### src/rtl/axi4lite_pkg.sv
// Shared AXI4-Lite response codes and the byte-strobe merge helper
// used by the register slave.
package axi4lite_pkg;

    typedef logic [1:0] axi_resp_t;

    localparam axi_resp_t RESP_OKAY   = 2'b00;
    localparam axi_resp_t RESP_SLVERR = 2'b10;

    function automatic logic [31:0] strb_merge(input logic [31:0] old_word,
                                               input logic [31:0] new_word,
                                               input logic [3:0]  strb);
        logic [31:0] res;
        res = old_word;
        for (int b = 0; b < 4; b++) begin
            if (strb[b]) res[8*b +: 8] = new_word[8*b +: 8];
        end
        return res;
    endfunction

endpackage

### src/rtl/axi_hold_slot.sv
// Single-entry holding register: load captures din and sets full,
// clear drops full. Load and clear are never requested together.
module axi_hold_slot #(
    parameter int unsigned W = 32
) (
    input  logic         clk,
    input  logic         rst,
    input  logic         load,
    input  logic         clear,
    input  logic [W-1:0] din,
    output logic         full,
    output logic [W-1:0] dout
);

    always_ff @(posedge clk or posedge rst) begin
        if (rst) begin
            full <= 1'b0;
            dout <= '0;
        end else if (load) begin
            full <= 1'b1;
            dout <= din;
        end else if (clear) begin
            full <= 1'b0;
        end
    end

endmodule

### src/rtl/axi4lite_reg_slave.sv
// AXI4-Lite register file slave: NREG 32-bit registers with independent AW/W
// capture, one outstanding write, pipelined reads and a parallel register view.
module axi4lite_reg_slave
    import axi4lite_pkg::*;
#(
    parameter int unsigned ADDR_W  = 32,
    parameter int unsigned NREG    = 8,
    parameter logic [31:0] RST_VAL = 32'h0
) (
    input  logic                 clk,
    input  logic                 rst,
    input  logic [ADDR_W-1:0]    awaddr,
    input  logic [2:0]           awprot,
    input  logic                 awvalid,
    output logic                 awready,
    input  logic [31:0]          wdata,
    input  logic [3:0]           wstrb,
    input  logic                 wvalid,
    output logic                 wready,
    output logic [1:0]           bresp,
    output logic                 bvalid,
    input  logic                 bready,
    input  logic [ADDR_W-1:0]    araddr,
    input  logic [2:0]           arprot,
    input  logic                 arvalid,
    output logic                 arready,
    output logic [31:0]          rdata,
    output logic [1:0]           rresp,
    output logic                 rvalid,
    input  logic                 rready,
    output logic [NREG*32-1:0]   regs_o
);

    localparam logic [ADDR_W-3:0] NREG_LIM = (ADDR_W-2)'(NREG);

    logic [31:0]       regs_q [NREG];
    logic              aw_full, w_full;
    logic [ADDR_W-1:0] aw_addr_q;
    logic [35:0]       w_q;
    logic              commit, ar_hs;
    logic [ADDR_W-3:0] aw_idx, ar_idx;
    logic              aw_in_range, ar_in_range;
    logic [31:0]       rd_word;

    assign awready = ~aw_full;
    assign wready  = ~w_full;
    assign arready = ~rvalid | rready;
    assign commit  = aw_full & w_full & (~bvalid | bready);
    assign ar_hs   = arvalid & arready;

    assign aw_idx      = aw_addr_q[ADDR_W-1:2];
    assign ar_idx      = araddr[ADDR_W-1:2];
    assign aw_in_range = aw_idx < NREG_LIM;
    assign ar_in_range = ar_idx < NREG_LIM;

    axi_hold_slot #(.W(ADDR_W)) u_aw_slot (
        .clk   (clk),
        .rst   (rst),
        .load  (awvalid & ~aw_full),
        .clear (commit),
        .din   (awaddr),
        .full  (aw_full),
        .dout  (aw_addr_q)
    );

    axi_hold_slot #(.W(36)) u_w_slot (
        .clk   (clk),
        .rst   (rst),
        .load  (wvalid & ~w_full),
        .clear (commit),
        .din   ({wstrb, wdata}),
        .full  (w_full),
        .dout  (w_q)
    );

    always_ff @(posedge clk or posedge rst) begin
        if (rst) begin
            for (int i = 0; i < NREG; i++) regs_q[i] <= RST_VAL;
        end else if (commit && aw_in_range) begin
            for (int i = 0; i < NREG; i++) begin
                if (aw_idx == (ADDR_W-2)'(i)) begin
                    regs_q[i] <= strb_merge(regs_q[i], w_q[31:0], w_q[35:32]);
                end
            end
        end
    end

    // A commit in the same cycle as a B handshake keeps bvalid high for the new response.
    always_ff @(posedge clk or posedge rst) begin
        if (rst) begin
            bvalid <= 1'b0;
            bresp  <= RESP_OKAY;
        end else if (commit) begin
            bvalid <= 1'b1;
            bresp  <= aw_in_range ? RESP_OKAY : RESP_SLVERR;
        end else if (bready) begin
            bvalid <= 1'b0;
        end
    end

    always_comb begin
        rd_word = '0;
        for (int i = 0; i < NREG; i++) begin
            if (ar_idx == (ADDR_W-2)'(i)) rd_word = regs_q[i];
        end
    end

    always_ff @(posedge clk or posedge rst) begin
        if (rst) begin
            rvalid <= 1'b0;
            rdata  <= '0;
            rresp  <= RESP_OKAY;
        end else if (ar_hs) begin
            rvalid <= 1'b1;
            rdata  <= ar_in_range ? rd_word : 32'h0;
            rresp  <= ar_in_range ? RESP_OKAY : RESP_SLVERR;
        end else if (rready) begin
            rvalid <= 1'b0;
        end
    end

    for (genvar g = 0; g < NREG; g++) begin : g_regs_o
        assign regs_o[32*g +: 32] = regs_q[g];
    end

    logic unused_bits;
    assign unused_bits = ^{awprot, arprot, aw_addr_q[1:0], araddr[1:0]};

endmodule

### config.mk
export PLATFORM = asap7
export DESIGN_NAME = axi4lite_reg_slave
export DESIGN_NICKNAME = d
export VERILOG_FILES = /design/src/rtl/axi4lite_pkg.sv /design/src/rtl/axi_hold_slot.sv /design/src/rtl/axi4lite_reg_slave.sv
export SDC_FILE = /design/constraint.sdc
export NUM_CORES = 1
export LEC_CHECK = 0
export BUFFER_PORTS_ARGS = -buffer_cell BUFx2_ASAP7_75t_R
export CAP_MARGIN = 10
export CORE_MARGIN = 1.2
export CORE_UTILIZATION = 61
export CORNER = WC
export CTS_BUF_LIST = BUFx16f_ASAP7_75t_R
export CTS_CLUSTER_SIZE = 14
export DETAILED_ROUTE_END_ITERATION = 8
export PLACE_DENSITY = 0.94
export SYNTH_ARGS = -nofsm -noshare
export SYNTH_HDL_FRONTEND = slang
export SYNTH_SLANG_ARGS = --single-unit
export TNS_END_PERCENT = 20
### constraint.sdc
# times in ps, capacitances in fF
create_clock -name clk -period 3450 [get_ports clk]
set_input_delay 345 -clock clk [delete_from_list [all_inputs] [get_ports clk]]
set_output_delay 345 -clock clk [all_outputs]
set_load 0.5 [all_outputs]
; ---- Yosys cells after proc, flatten, opt, wreduce, memory -nomap -nowiden
; Index checks and enable logic that the tools add are counted.
[totals]
ff_bits = 364
[classes]
eq_ne = 14
bitwise = 11
magnitude_cmp = 2
muxes = 18
reduce_logical = 39
[ops]
columns = cell, count
row1 = $mux W32, 9
row2 = $eq A30 B3 Y1 const B, 8
row3 = $eq A30 B2 Y1 const B, 4
row4 = $reduce_and A3 Y1, 32
row5 = $eq A30 B1 Y1 const B, 2
row6 = $logic_not A30 Y1, 2
row7 = $lt A30 B4 Y1 const B, 2
row8 = $reduce_bool A2 Y1, 4
row9 = $mux W1, 7
row10 = $and A1 B1 Y1, 5
row11 = $mux W2, 2
row12 = $not A1 Y1, 4
row13 = $or A1 B1 Y1, 2
row14 = $logic_and A1 B1 Y1, 1

; ---- Depth between registers and ports, before layout
; Gate-level depths: netlist (run 1).
[logic_depth]
depth_word = 10
ltp_mapped = 10

; ---- Cells and area by module
; A second synthesis (run 1) with hierarchy kept.
[unflattened]
cells_unflattened = 2026
area_unflattened_um2 = 280.621
[modules_own_cells]
columns = module, instances, cells_per_inst, area_per_inst_um2
row1 = axi4lite_reg_slave, 1, 1728, 235.234
row2 = axi_hold_slot (u_w_slot), 1, 157, 24.101
row3 = axi_hold_slot (u_aw_slot), 1, 141, 21.287

; ---- Least setup slack after synthesis (run 1)
; OpenSTA, ideal clock, no wires.
[synth_timing]
path_type = in2reg
startpoint = input araddr[21]
endpoint = register rdata[10]
arrival_ps = 787.6
setup_time_ps = 36.7
required_time_ps = 3413.3
setup_slack_ps = 2625.7
n_path_buf = 3
cell_stages = 10
cell_sequence = OR4x1 OR5x1 OR3x1 BUFx6f OR4x1 BUFx3 BUFx6f OAI22x1 AOI22x1 OAI21x1
[synth_via]
elab_chain_len = 10
word_cells_on_any_way = 18
cone_classes = 1 x order compare / 7 x eq/ne / 9 x mux / 1 x reduce/logical
[synth_lines]
columns = item, line_no
row1 = from (decl), axi4lite_reg_slave.sv:23  ; input logic [ADDR_W-1:0] araddr,
row2 = $logic_not A30 Y1, axi4lite_reg_slave.sv:104  ; if (ar_idx == (ADDR_W-2)'(i)) rd_word = regs_q[i];
row3 = $mux W32 (8 in a row), axi4lite_reg_slave.sv:104
row4 = $mux W32 *, axi4lite_reg_slave.sv:115  ; rdata <= ar_in_range ? rd_word : 32'h0;
row5 = to (signal assigned), axi4lite_reg_slave.sv:115
row6 = to (decl), axi4lite_reg_slave.sv:27  ; output logic [31:0] rdata,
; Mark *: on every way between the ends. The rest lies on a longest branch, timed or not.
; A chain may end at the register's enable or synchronous reset.

; ---- Worst setup path after layout (run 1)
[layout_timing]
startpoint = input araddr[25]
endpoint = register rdata[7]
; The elaborated chain is that of the path after synthesis.

==> impl_metrics.env, run 1 <==
export IMPL_synth_most_common_cell="DFFASRHQNx1"
export IMPL_coreArea_sq_um=434
export IMPL_grt_pass1_wl_mm=10.7
export IMPL_numClockSinks=360
export IMPL_drc=0
export IMPL_async_flop_share_pct=100
export IMPL_setup_viol=0
export IMPL_sw_frac_of_total_pct=34.3
export IMPL_drive_above_1_share_pct=33.4
export IMPL_cts_repair_resized=0
export IMPL_finalCritPeriodShare_pct=29.6
export IMPL_yosys_most_used_dff="DFFASRHQNx1"
export IMPL_die_area_sq_um=546
export IMPL_grt_start_max_net_pins=80
export IMPL_ys_seq_area_share_pct=50.9
export IMPL_cp_required_ps=3518
export IMPL_dr_pass1_iters=4
export IMPL_die_y_um=23.4
export IMPL_max_cap_violations=0
export IMPL_max_stage_delay_ps=104
export IMPL_io_buffers=397
export IMPL_critPathMaxFanout=20
export IMPL_grt_overflow=0
export IMPL_relSlewSlack_pct=14.6
export IMPL_yosysWarnings=1
export IMPL_fin_crit_ps=1023
export IMPL_cp_common_cell="BUFx2"
export IMPL_min_delay_path_depth=1
export IMPL_wl_per_cell_um=2.65
export IMPL_final_nets=2652
export IMPL_grt_pass1_vias=18800
export IMPL_report_final_slew_viol_count=0
export IMPL_p_int_mw=0.136
export IMPL_reg2reg_slack_ps=2830
export IMPL_ys_ff_latch=360
export IMPL_synth_cell_area_sq_um=268
export IMPL_wl_m3_mm=3.50
export IMPL_ctsHoldBuffers=0
export IMPL_yosysTopAreaCell="DFFASRHQNx1"
export IMPL_cp_arrival_ps=1091
export IMPL_dp_hpwl_mm=5.27
export IMPL_routed_wl_mm=7.13
export IMPL_area_delta_synth_final_pct=18.5
export IMPL_worstSetupEndpointType="register"
export IMPL_cts_setup_buffers=0
export IMPL_gp_congestion=0.590
export IMPL_cts_tree="done"
export IMPL_vdd_ir_drop_max_v=0.000510
export IMPL_initialDrtViolationCount=558
export IMPL_path_clk_slew_ps=17
export IMPL_power_density_nw_per_um2=669
export IMPL_skew_ps=14.2
export IMPL_reg2reg_from="u_w_slot.full"
export IMPL_holdWs_ps=85.6
export IMPL_combPwrFrac_pct=16.1
export IMPL_p_leak_nw=3600
export IMPL_worstHoldStart="rresp[1]"
export IMPL_die_x_um=23.4
export IMPL_pin_count=410
export IMPL_power_clock_fraction_pct=37.1
export IMPL_crit_chain="BUFx2 > OR4x1 > OR5x1 > NOR3x1 > BUFx2 > NAND2x1 > BUFx2 > AO32x1 > OA211x2 > OAI21x1"
export IMPL_cts_buffer_depth=3
export IMPL_critPathKind="in -> reg"
export IMPL_drtAntennaViolNets=0
export IMPL_avgViaCountPerCell=7.63
export IMPL_r2r_cells=6
export IMPL_syn_instance_count=1872
export IMPL_pwr_share_seq_pct=46.9
export IMPL_initial_core_util_pct=61.7
export IMPL_clock_latency_ps=110
export IMPL_synth_common_cells="DFFASRHQNx1, OA21x2, NAND2x1, INVx1, BUFx2"
export IMPL_cts_htree_levels=1
export IMPL_gr_usage_all_layers_pct=15.2
export IMPL_hold_class="reg -> reg"
export IMPL_outcome="finished clean"
export IMPL_hold_viol_final=0
export IMPL_crit_slowest_cell="BUFx2"
export IMPL_r2r_end="regs_o[215]"
export IMPL_rows=77
export IMPL_vias=20500
export IMPL_m2_length_mm=2.05
export IMPL_ys_types=28
export IMPL_n_antenna_cell=0
export IMPL_p_switching_mw=0.0729
export IMPL_startpoint_type="primary input"
export IMPL_numCtsBuffers=29
export IMPL_syn_area_per_cell_sq_um=0.143
export IMPL_timing_setup_tns_ps=0
export IMPL_worstMarginPinSlew_ps=273
export IMPL_rsz0062_at_grt="no"
export IMPL_cts_root_buf="BUFx16f"
export IMPL_ys_top_cells_by_area="DFFASRHQNx1, OA21x2, NAND2x1"
export IMPL_wl_m4_mm=1.21
export IMPL_netlist_area_leader_share_pct=50.9
export IMPL_hold_path_end="rresp[1]"
export IMPL_clock_fmax_ghz=0.978
## area by class of cell
type,count,area (sq um)
timing repair buffer,420,30.9
fill,1939,117
clock inverter,1,0.0729
tie,362,15.8
inverter,304,13.4
multi-input combinational,1062,107
tap,154,4.49
clock buffer,29,9.30
sequential,360,136
## metrics by stage
| step | util, % | cells | total power [mW] | cell area [sq um] | worst slack (ps) |
|---|---|---|---|---|---|
| after floorplan | - | 2232 | 0.131 | 284 | 1344 |
| after global placement | 71.0 | 2662 | 0.133 | 309 | 2338 |
| after detailed placement | 71.0 | 2662 | 0.134 | 309 | 2336 |
| after CTS | 73.2 | 2692 | 0.212 | 318 | 2444 |
| after global routing | 73.2 | 2692 | 0.218 | 318 | 2418 |
| final | 73.2 | 2692 | 0.213 | 318 | 2427 |
## sequential cells by signal, summed over array words and instances (netlist names)
signal,cells
u_aw_slot.full,1
u_w_slot.dout,36
u_aw_slot.dout,30
bresp,1
regs_o,256
rresp,1
rdata,32
rvalid,1
bvalid,1
u_w_slot.full,1
## power groups by stage
stage	Clock [mW]	Sequential (mW)	Combinational, mW
final	0.0789	0.0997	0.0342
after CTS	0.0786	0.0993	0.0339
after global placement	0	0.0999	0.0329
after floorplan	0	0.0817	0.0489
after detailed placement	0	0.100	0.0338
after global routing	0.0817	0.100	0.0357
## how the worst max path moves through the flow
stage,end,start,cells past startpoint
final,rdata[7],araddr[25],10
after global routing,rdata[7],araddr[25],10
after CTS,rdata[31],araddr[25],10
after detailed placement,rdata[7],araddr[25],10
after global placement,rdata[7],araddr[25],10
after floorplan,bresp[1],rst,1
## per-layer routing
metal | track usage (%) | vias up | part of all wire, %
M7 | 0 | - | 0
M5 | 4.66 | 0 | 5.0
M3 | 31.7 | 2123 | 49
M2 | 33.6 | 11000 | 29
M1 | - | 7082 | -
M4 | 4.74 | 328 | 17
M6 | 0 | 0 | 0
## kinds of logic (layout without fill, tap and decap cells)
logic type,after synthesis,count (layout),synth area share (%)
AOI/OAI and AO/OA,582,582,24.1
DFF,360,360,50.9
other,2,362,0.0326
and+or+nand+nor,480,480,16.0
buffers and inverters,448,754,9.03
## cells in the final DEF (no fill, tap or decap), types with 5 or more instances in the layout
cell           n
BUFx2        410
OAI21x1       32
OA211x2       32
INVx1        302
NAND2x1      333
AO221x1       32
AND4x1         9
AO21x1        32
BUFx3          6
OR4x1         11
OAI22x1       32
OA21x2       356
OR3x1         71
DFFASRHQNx1  360
NAND3x1        5
TIEHIx1      360
AOI22x1       32
NOR2x1        33
BUFx16f       29
AO32x1        32
## worst max-delay path: cells and delay by family
kind | cells | cell delay, ps
buffers and inverters | 3 | 228
AND/OR/NAND/NOR | 4 | 361
AO/OA/AOI/OAI | 3 | 145
Note: power is estimated with default switching activity, not from simulation.
==> run 2, diff against run 1 <==
--- a/config.mk
+++ b/config.mk
@@ -8,12 +8,12 @@
 export BUFFER_PORTS_ARGS = -buffer_cell BUFx2_ASAP7_75t_R
 export CAP_MARGIN = 10
 export CORE_MARGIN = 1.2
-export CORE_UTILIZATION = 61
+export CORE_UTILIZATION = 51
 export CORNER = WC
 export CTS_BUF_LIST = BUFx16f_ASAP7_75t_R
 export CTS_CLUSTER_SIZE = 14
 export DETAILED_ROUTE_END_ITERATION = 8
-export PLACE_DENSITY = 0.94
+export PLACE_DENSITY = 0.85
 export SYNTH_ARGS = -nofsm -noshare
 export SYNTH_HDL_FRONTEND = slang
 export SYNTH_SLANG_ARGS = --single-unit
==> constraint.sdc (replaced) <==
# times in ps, capacitances in fF
create_clock -name clk -period 855 [get_ports clk]
set_input_delay 85.5 -clock clk [delete_from_list [all_inputs] [get_ports clk]]
set_output_delay 85.5 -clock clk [all_outputs]
set_load 0.5 [all_outputs]
==> run 2 against run 1 <==
Sequential cell count is the same. Combinational power grew to 3.8 times the previous value. Total power grew to 4.0 times the previous value. Clock skew shrank 1.0 ps. Non-clock buffer count grew 5. Cell count grew 0.74%. Sequential power grew to 4.0 times the previous value. Routed wire length grew 2.1%. Via count grew 1.2%. Hold slack lost 79 ps. Die area grew 18%. First-iteration DRC count shrank 16%. Critical path type is now reg -> reg. Largest power group unchanged.
==> impl_metrics.env, run 2 (synthesized netlist as in run 1, its figures left out) <==
export IMPL_routed_wl_mm=7.28
export IMPL_crit_slowest_cell="NOR2x1"
export IMPL_gp_congestion=0.583
export IMPL_wl_m3_mm=3.46
export IMPL_clock_latency_ps=114
export IMPL_cts_repair_resized=0
export IMPL_crit_chain="NOR2x1 > NAND3x1 > OR5x1 > OR3x1 > NOR2x1 > OA21x2"
export IMPL_cp_arrival_ps=696
export IMPL_timing_setup_tns_ps=0
export IMPL_topRoutingLayerUsed="M5"
export IMPL_max_stage_delay_ps=137
export IMPL_initialDrtViolationCount=469
export IMPL_timing_final_ws_setup_ps=235
export IMPL_skew_ps=13.2
export IMPL_r2r_end="regs_o[247]"
export IMPL_post_place_ws_ps=163
export IMPL_cts_buffer_depth=3
export IMPL_avgViaCountPerCell=7.66
export IMPL_reg2reg_from="u_w_slot.full"
export IMPL_final_nets=2657
export IMPL_die_area_sq_um=642
export IMPL_io_buffers=397
export IMPL_numClockSinks=360
export IMPL_initial_core_util_pct=51.8
export IMPL_p_leak_nw=3620
export IMPL_startpoint_type="register"
export IMPL_numCtsBuffers=29
export IMPL_report_final_slew_viol_count=0
export IMPL_reg2reg_slack_ps=235
export IMPL_cp_required_ps=931
export IMPL_path_clk_slew_ps=18
export IMPL_dp_hpwl_mm=5.34
export IMPL_m2_length_mm=2.28
export IMPL_clock_fmax_ghz=1.61
export IMPL_largest_reg_flops=256
export IMPL_critPathMaxFanout=16
export IMPL_hold_class="in -> reg"
export IMPL_gr_usage_all_layers_pct=13.2
export IMPL_wl_per_cell_um=2.68
export IMPL_dr_pass1_iters=4
export IMPL_final_cell_mix="BUFx2, DFFASRHQNx1, TIEHIx1"
export IMPL_fin_crit_ps=620
export IMPL_crit_end="regs_o[247]"
export IMPL_finalCritPeriodShare_pct=72.5
export IMPL_cts_htree_levels=1
export IMPL_cts_setup_buffers=0
export IMPL_final_cell_count_no_fill=2712
export IMPL_drive_above_1_share_pct=33.5
export IMPL_outcome="finished clean"
export IMPL_die_x_um=25.3
export IMPL_setup_viol=0
export IMPL_power_density_nw_per_um2=2660
export IMPL_grt_overflow=0
export IMPL_die_y_um=25.3
export IMPL_cts_tree="done"
export IMPL_post_dp_cell_area_sq_um=310
export IMPL_wl_m4_mm=1.19
export IMPL_final_area_sq_um=319
export IMPL_cp_common_cell="NOR2x1"
export IMPL_max_cap_violations=0
export IMPL_dp_cells=2680
export IMPL_worstMarginPinSlew_ps=288
export IMPL_rows=84
export IMPL_register_area_sq_um=136
export IMPL_n_antenna_cell=0
export IMPL_final_common_cell="BUFx2"
export IMPL_grt_pass1_wl_mm=10.7
export IMPL_rsz0062_at_grt="no"
export IMPL_fin_util_pct=61.6
export IMPL_hold_viol_final=0
export IMPL_vias=20800
export IMPL_r2r_cells=6
export IMPL_drc=0
export IMPL_nFillCells=2520
export IMPL_startpoint="u_w_slot.full"
export IMPL_worstSetupEndpointType="register"
export IMPL_coreArea_sq_um=518
export IMPL_ctsHoldBuffers=1
export IMPL_pin_count=410
export IMPL_relSlewSlack_pct=9.90
export IMPL_multi_input_area_sq_um=107
export IMPL_grt_pass1_vias=18400
export IMPL_vdd_ir_drop_max_v=0.00147
export IMPL_cts_root_buf="BUFx16f"
export IMPL_area_delta_synth_final_pct=19.0
export IMPL_critPathKind="reg -> reg"
export IMPL_grt_start_max_net_pins=93
export IMPL_drtAntennaViolNets=0
[run 2: cell types whose count changed in the layout (fill, tap and decap cells not counted)]
cell	change
BUFx6f	+5
BUFx2	+3
BUFx3	-2
BUFx5	-1
INVx11	+1
INVx4	-1
INVx8	+1
[run 2: metal layers]
metal | vias to the layer above | GRT usage [%]
M1 | 7093 | -
M2 | 11300 | 30.5
M3 | 2071 | 26.5
M4 | 309 | 4.34
M5 | 0 | 3.77
M6 | 0 | 0
M7 | - | 0
[run 2: layout make-up]
cell class / count / share of cell area (%)
Sequential cell: 360 / 42.7
Multi-Input combinational cell: 1062 / 33.7
Timing Repair Buffer: 425 / 9.90
Tie cell: 362 / 4.96
Inverter: 304 / 4.22
Clock buffer: 29 / 2.91
Tap cell: 168 / 1.53
Clock inverter: 2 / 0.0685
[run 2: report_power, final]
| part | switching [mW] | internal, mW | total [mW] | leakage [nW] |
|---|---|---|---|---|
| registers | 0.0934 | 0.305 | 0.399 | 709 |
| logic | 0.0636 | 0.0632 | 0.130 | 2700 |
| clock network | 0.140 | 0.182 | 0.322 | 209 |
[run 2: metrics by stage]
stage	total power [mW]	hold WS [ps]
CTS	0.850	0.0365
finish	0.851	6.54
floorplan	0.517	81.1
detailed placement	0.530	87.0
global placement	0.527	85.1
global route	0.875	2.58
[run 2: how the worst min path moves through the flow]
stage	from	slack, ps	depth (start not counted)	endpoint
after floorplan	bresp[1]	81	1	bresp[1]
after global placement	bresp[1]	85	1	bresp[1]
after detailed placement	bresp[1]	87	1	bresp[1]
after CTS	awaddr[25]	0.04	2	u_aw_slot.dout[25]
after global routing	wdata[18]	3	2	u_w_slot.dout[18]
final	wdata[13]	7	2	u_w_slot.dout[13]
[run 2: critical path, delay by kind of cell, from the launching register on]
| kind | cells | cell delay (ps) |
|---|---|---|
| flip-flops | 1 | 113 |
| AND/OR/NAND/NOR | 5 | 386 |
| AO/OA/AOI/OAI | 1 | 74 |
==> run 3, diff against run 2 <==
--- a/config.mk
+++ b/config.mk
@@ -8,12 +8,12 @@
 export BUFFER_PORTS_ARGS = -buffer_cell BUFx2_ASAP7_75t_R
 export CAP_MARGIN = 10
 export CORE_MARGIN = 1.2
-export CORE_UTILIZATION = 51
+export CORE_UTILIZATION = 57
 export CORNER = WC
 export CTS_BUF_LIST = BUFx16f_ASAP7_75t_R
 export CTS_CLUSTER_SIZE = 14
 export DETAILED_ROUTE_END_ITERATION = 8
-export PLACE_DENSITY = 0.85
+export PLACE_DENSITY = 0.89
 export SYNTH_ARGS = -nofsm -noshare
 export SYNTH_HDL_FRONTEND = slang
 export SYNTH_SLANG_ARGS = --single-unit
==> constraint.sdc (replaced) <==
# times in ps, capacitances in fF
create_clock -name clk -period 610 [get_ports clk]
set_input_delay 61 -clock clk [delete_from_list [all_inputs] [get_ports clk]]
set_output_delay 61 -clock clk [all_outputs]
set_load 0.5 [all_outputs]
==> run 3 against run 2 <==
Total power is 40% higher. First-iteration DRC count is 2.1% higher. Clock skew is 1.2 ps lower. Cell count is 3.9% higher. Sequential share of layout area is 1.2 points lower. Maximum frequency is 11% higher. Count of clock-buffer cells in the layout stayed put. Critical endpoint is now regs_o[158]. Highest routed layer is now M7.
==> impl_metrics.env, run 3 (synthesized netlist as in run 1, its figures left out) <==
export IMPL_clock_fmax_ghz=1.79
export IMPL_hold_class="in -> async"
export IMPL_dp_cells=2715
export IMPL_dr_pass1_iters=4
export IMPL_io_buffers=397
export IMPL_fin_crit_ps=560
export IMPL_vias=21300
export IMPL_relSlewSlack_pct=18.1
export IMPL_die_x_um=24.1
export IMPL_grt_overflow=0
export IMPL_dp_hpwl_mm=5.42
export IMPL_drc=0
export IMPL_clock_latency_ps=109
export IMPL_vdd_ir_drop_max_v=0.00315
export IMPL_cts_root_buf="BUFx16f"
export IMPL_initial_core_util_pct=58.2
export IMPL_cts_htree_levels=1
export IMPL_routed_wl_mm=7.30
export IMPL_grt_pass1_wl_mm=10.8
export IMPL_final_cell_mix="BUFx2, DFFASRHQNx1, TIEHIx1"
export IMPL_drive_above_1_share_pct=36.4
export IMPL_startpoint_type="register"
export IMPL_m2_length_mm=2.08
export IMPL_wl_m4_mm=1.29
export IMPL_die_y_um=24.1
export IMPL_cp_arrival_ps=630
export IMPL_cts_tree="done"
export IMPL_rsz0062_at_grt="no"
export IMPL_worstMarginPinSlew_ps=262
export IMPL_wl_m3_mm=3.58
export IMPL_numClockSinks=360
export IMPL_grt_pass1_vias=19200
export IMPL_grt_start_max_net_pins=81
export IMPL_critPathMaxFanout=16
export IMPL_finalPower_mw=1.19
export IMPL_max_cap_violations=0
export IMPL_p_leak_nw=3820
export IMPL_rows=79
export IMPL_final_nets=2773
export IMPL_area_delta_synth_final_pct=22.3
export IMPL_cts_buffer_depth=3
export IMPL_final_common_cell="BUFx2"
export IMPL_finalCritPeriodShare_pct=91.8
export IMPL_gr_usage_all_layers_pct=14.6
export IMPL_setup_viol=0
export IMPL_cts_repair_resized=0
export IMPL_topRoutingLayerUsed="M7"
export IMPL_avgViaCountPerCell=7.55
export IMPL_cp_required_ps=680
export IMPL_gp_congestion=0.585
export IMPL_report_final_slew_viol_count=0
export IMPL_worstSetupEndpointType="register"
export IMPL_hold_viol_final=0
export IMPL_wl_per_cell_um=2.59
export IMPL_pin_count=410
export IMPL_die_area_sq_um=581
export IMPL_final_cell_count_no_fill=2817
export IMPL_drtAntennaViolNets=0
export IMPL_critPathKind="reg -> reg"
export IMPL_path_clk_slew_ps=17
export IMPL_numCtsBuffers=29
export IMPL_largest_reg_flops=256
export IMPL_coreArea_sq_um=461
export IMPL_n_antenna_cell=0
export IMPL_initialDrtViolationCount=479
export IMPL_fin_util_pct=71.2
export IMPL_skew_ps=12.0
export IMPL_power_density_nw_per_um2=3630
export IMPL_outcome="finished clean"
-- run 3: changes by cell type in the layout (fill, tap and decap cells not counted), sizes merged --
cell | before | now
BUF | 454 | 570
INV | 306 | 305
-- run 3: final timing paths --
| check | from | endpoint | slack (ps) | depth (start not counted) |
|---|---|---|---|---|
| setup / recovery | u_w_slot.full | regs_o[158] | 50 | 7 |
| hold / removal | rst | u_w_slot.dout[23] | 2 | 3 |
| setup reg to reg | u_w_slot.full | regs_o[158] | 50 | 7 |
| hold reg to reg | bresp[1] | bresp[1] | 86 | 1 |
| max in group asynchronous | rst | u_aw_slot.dout[9] | 387 | 4 |
| min in group clk | wdata[25] | u_w_slot.dout[25] | 13 | 3 |
-- run 3: final cells by class --
type,count,area [sq um]
clock buffers,29,9.30
clock inverters,1,0.0729
fillers,2156,133
inverters,304,13.5
multi-input cells,1062,107
flip-flops and latches,360,136
well taps,158,4.61
tie cells,362,15.8
repair buffers,541,40.9
-- run 3: critical path, stage by stage (launching register included) --
cell	delay [ps]
DFFASRHQNx1	114
NOR2x1	47
NAND3x1	22
OR5x1	98
OR3x1	81
NOR2x1	25
BUFx2	78
OA21x2	53
-- run 3: repair_timing --
action,CTS,global route
hold endpoints to repair,126,0
setup buffers,0,0
hold buffers,72,0
-- run 3: metrics by stage --
step / hold WS, ps / TNS [ps] / setup WS (ps) / instance area (sq um)
after floorplan: 63.9 / 0 / 69.7 / 284
after global placement: 84.9 / -0.179 / -0.179 / 314
after detailed placement: 86.1 / -103 / -12.1 / 314
after CTS: 3.50 / 0 / 56.9 / 328
after global routing: 3.18 / 0 / 34.8 / 328
final: 2.34 / 0 / 49.8 / 328
-- run 3: metal layers --
| metal | track usage (%) | vias to the layer above |
|---|---|---|
| M1 | - | 7324 |
| M2 | 32.4 | 11500 |
| M3 | 30.6 | 2175 |
| M4 | 4.70 | 303 |
| M5 | 3.66 | 6 |
| M6 | 0 | 4 |
| M7 | 0.211 | - |
-- run 3: report_power, final --
group | switching, mW | total [mW] | leakage [nW] | internal, mW
Sequential | 0.131 | 0.560 | 709 | 0.428
Clock | 0.192 | 0.446 | 206 | 0.254
Combinational | 0.0911 | 0.188 | 2910 | 0.0936
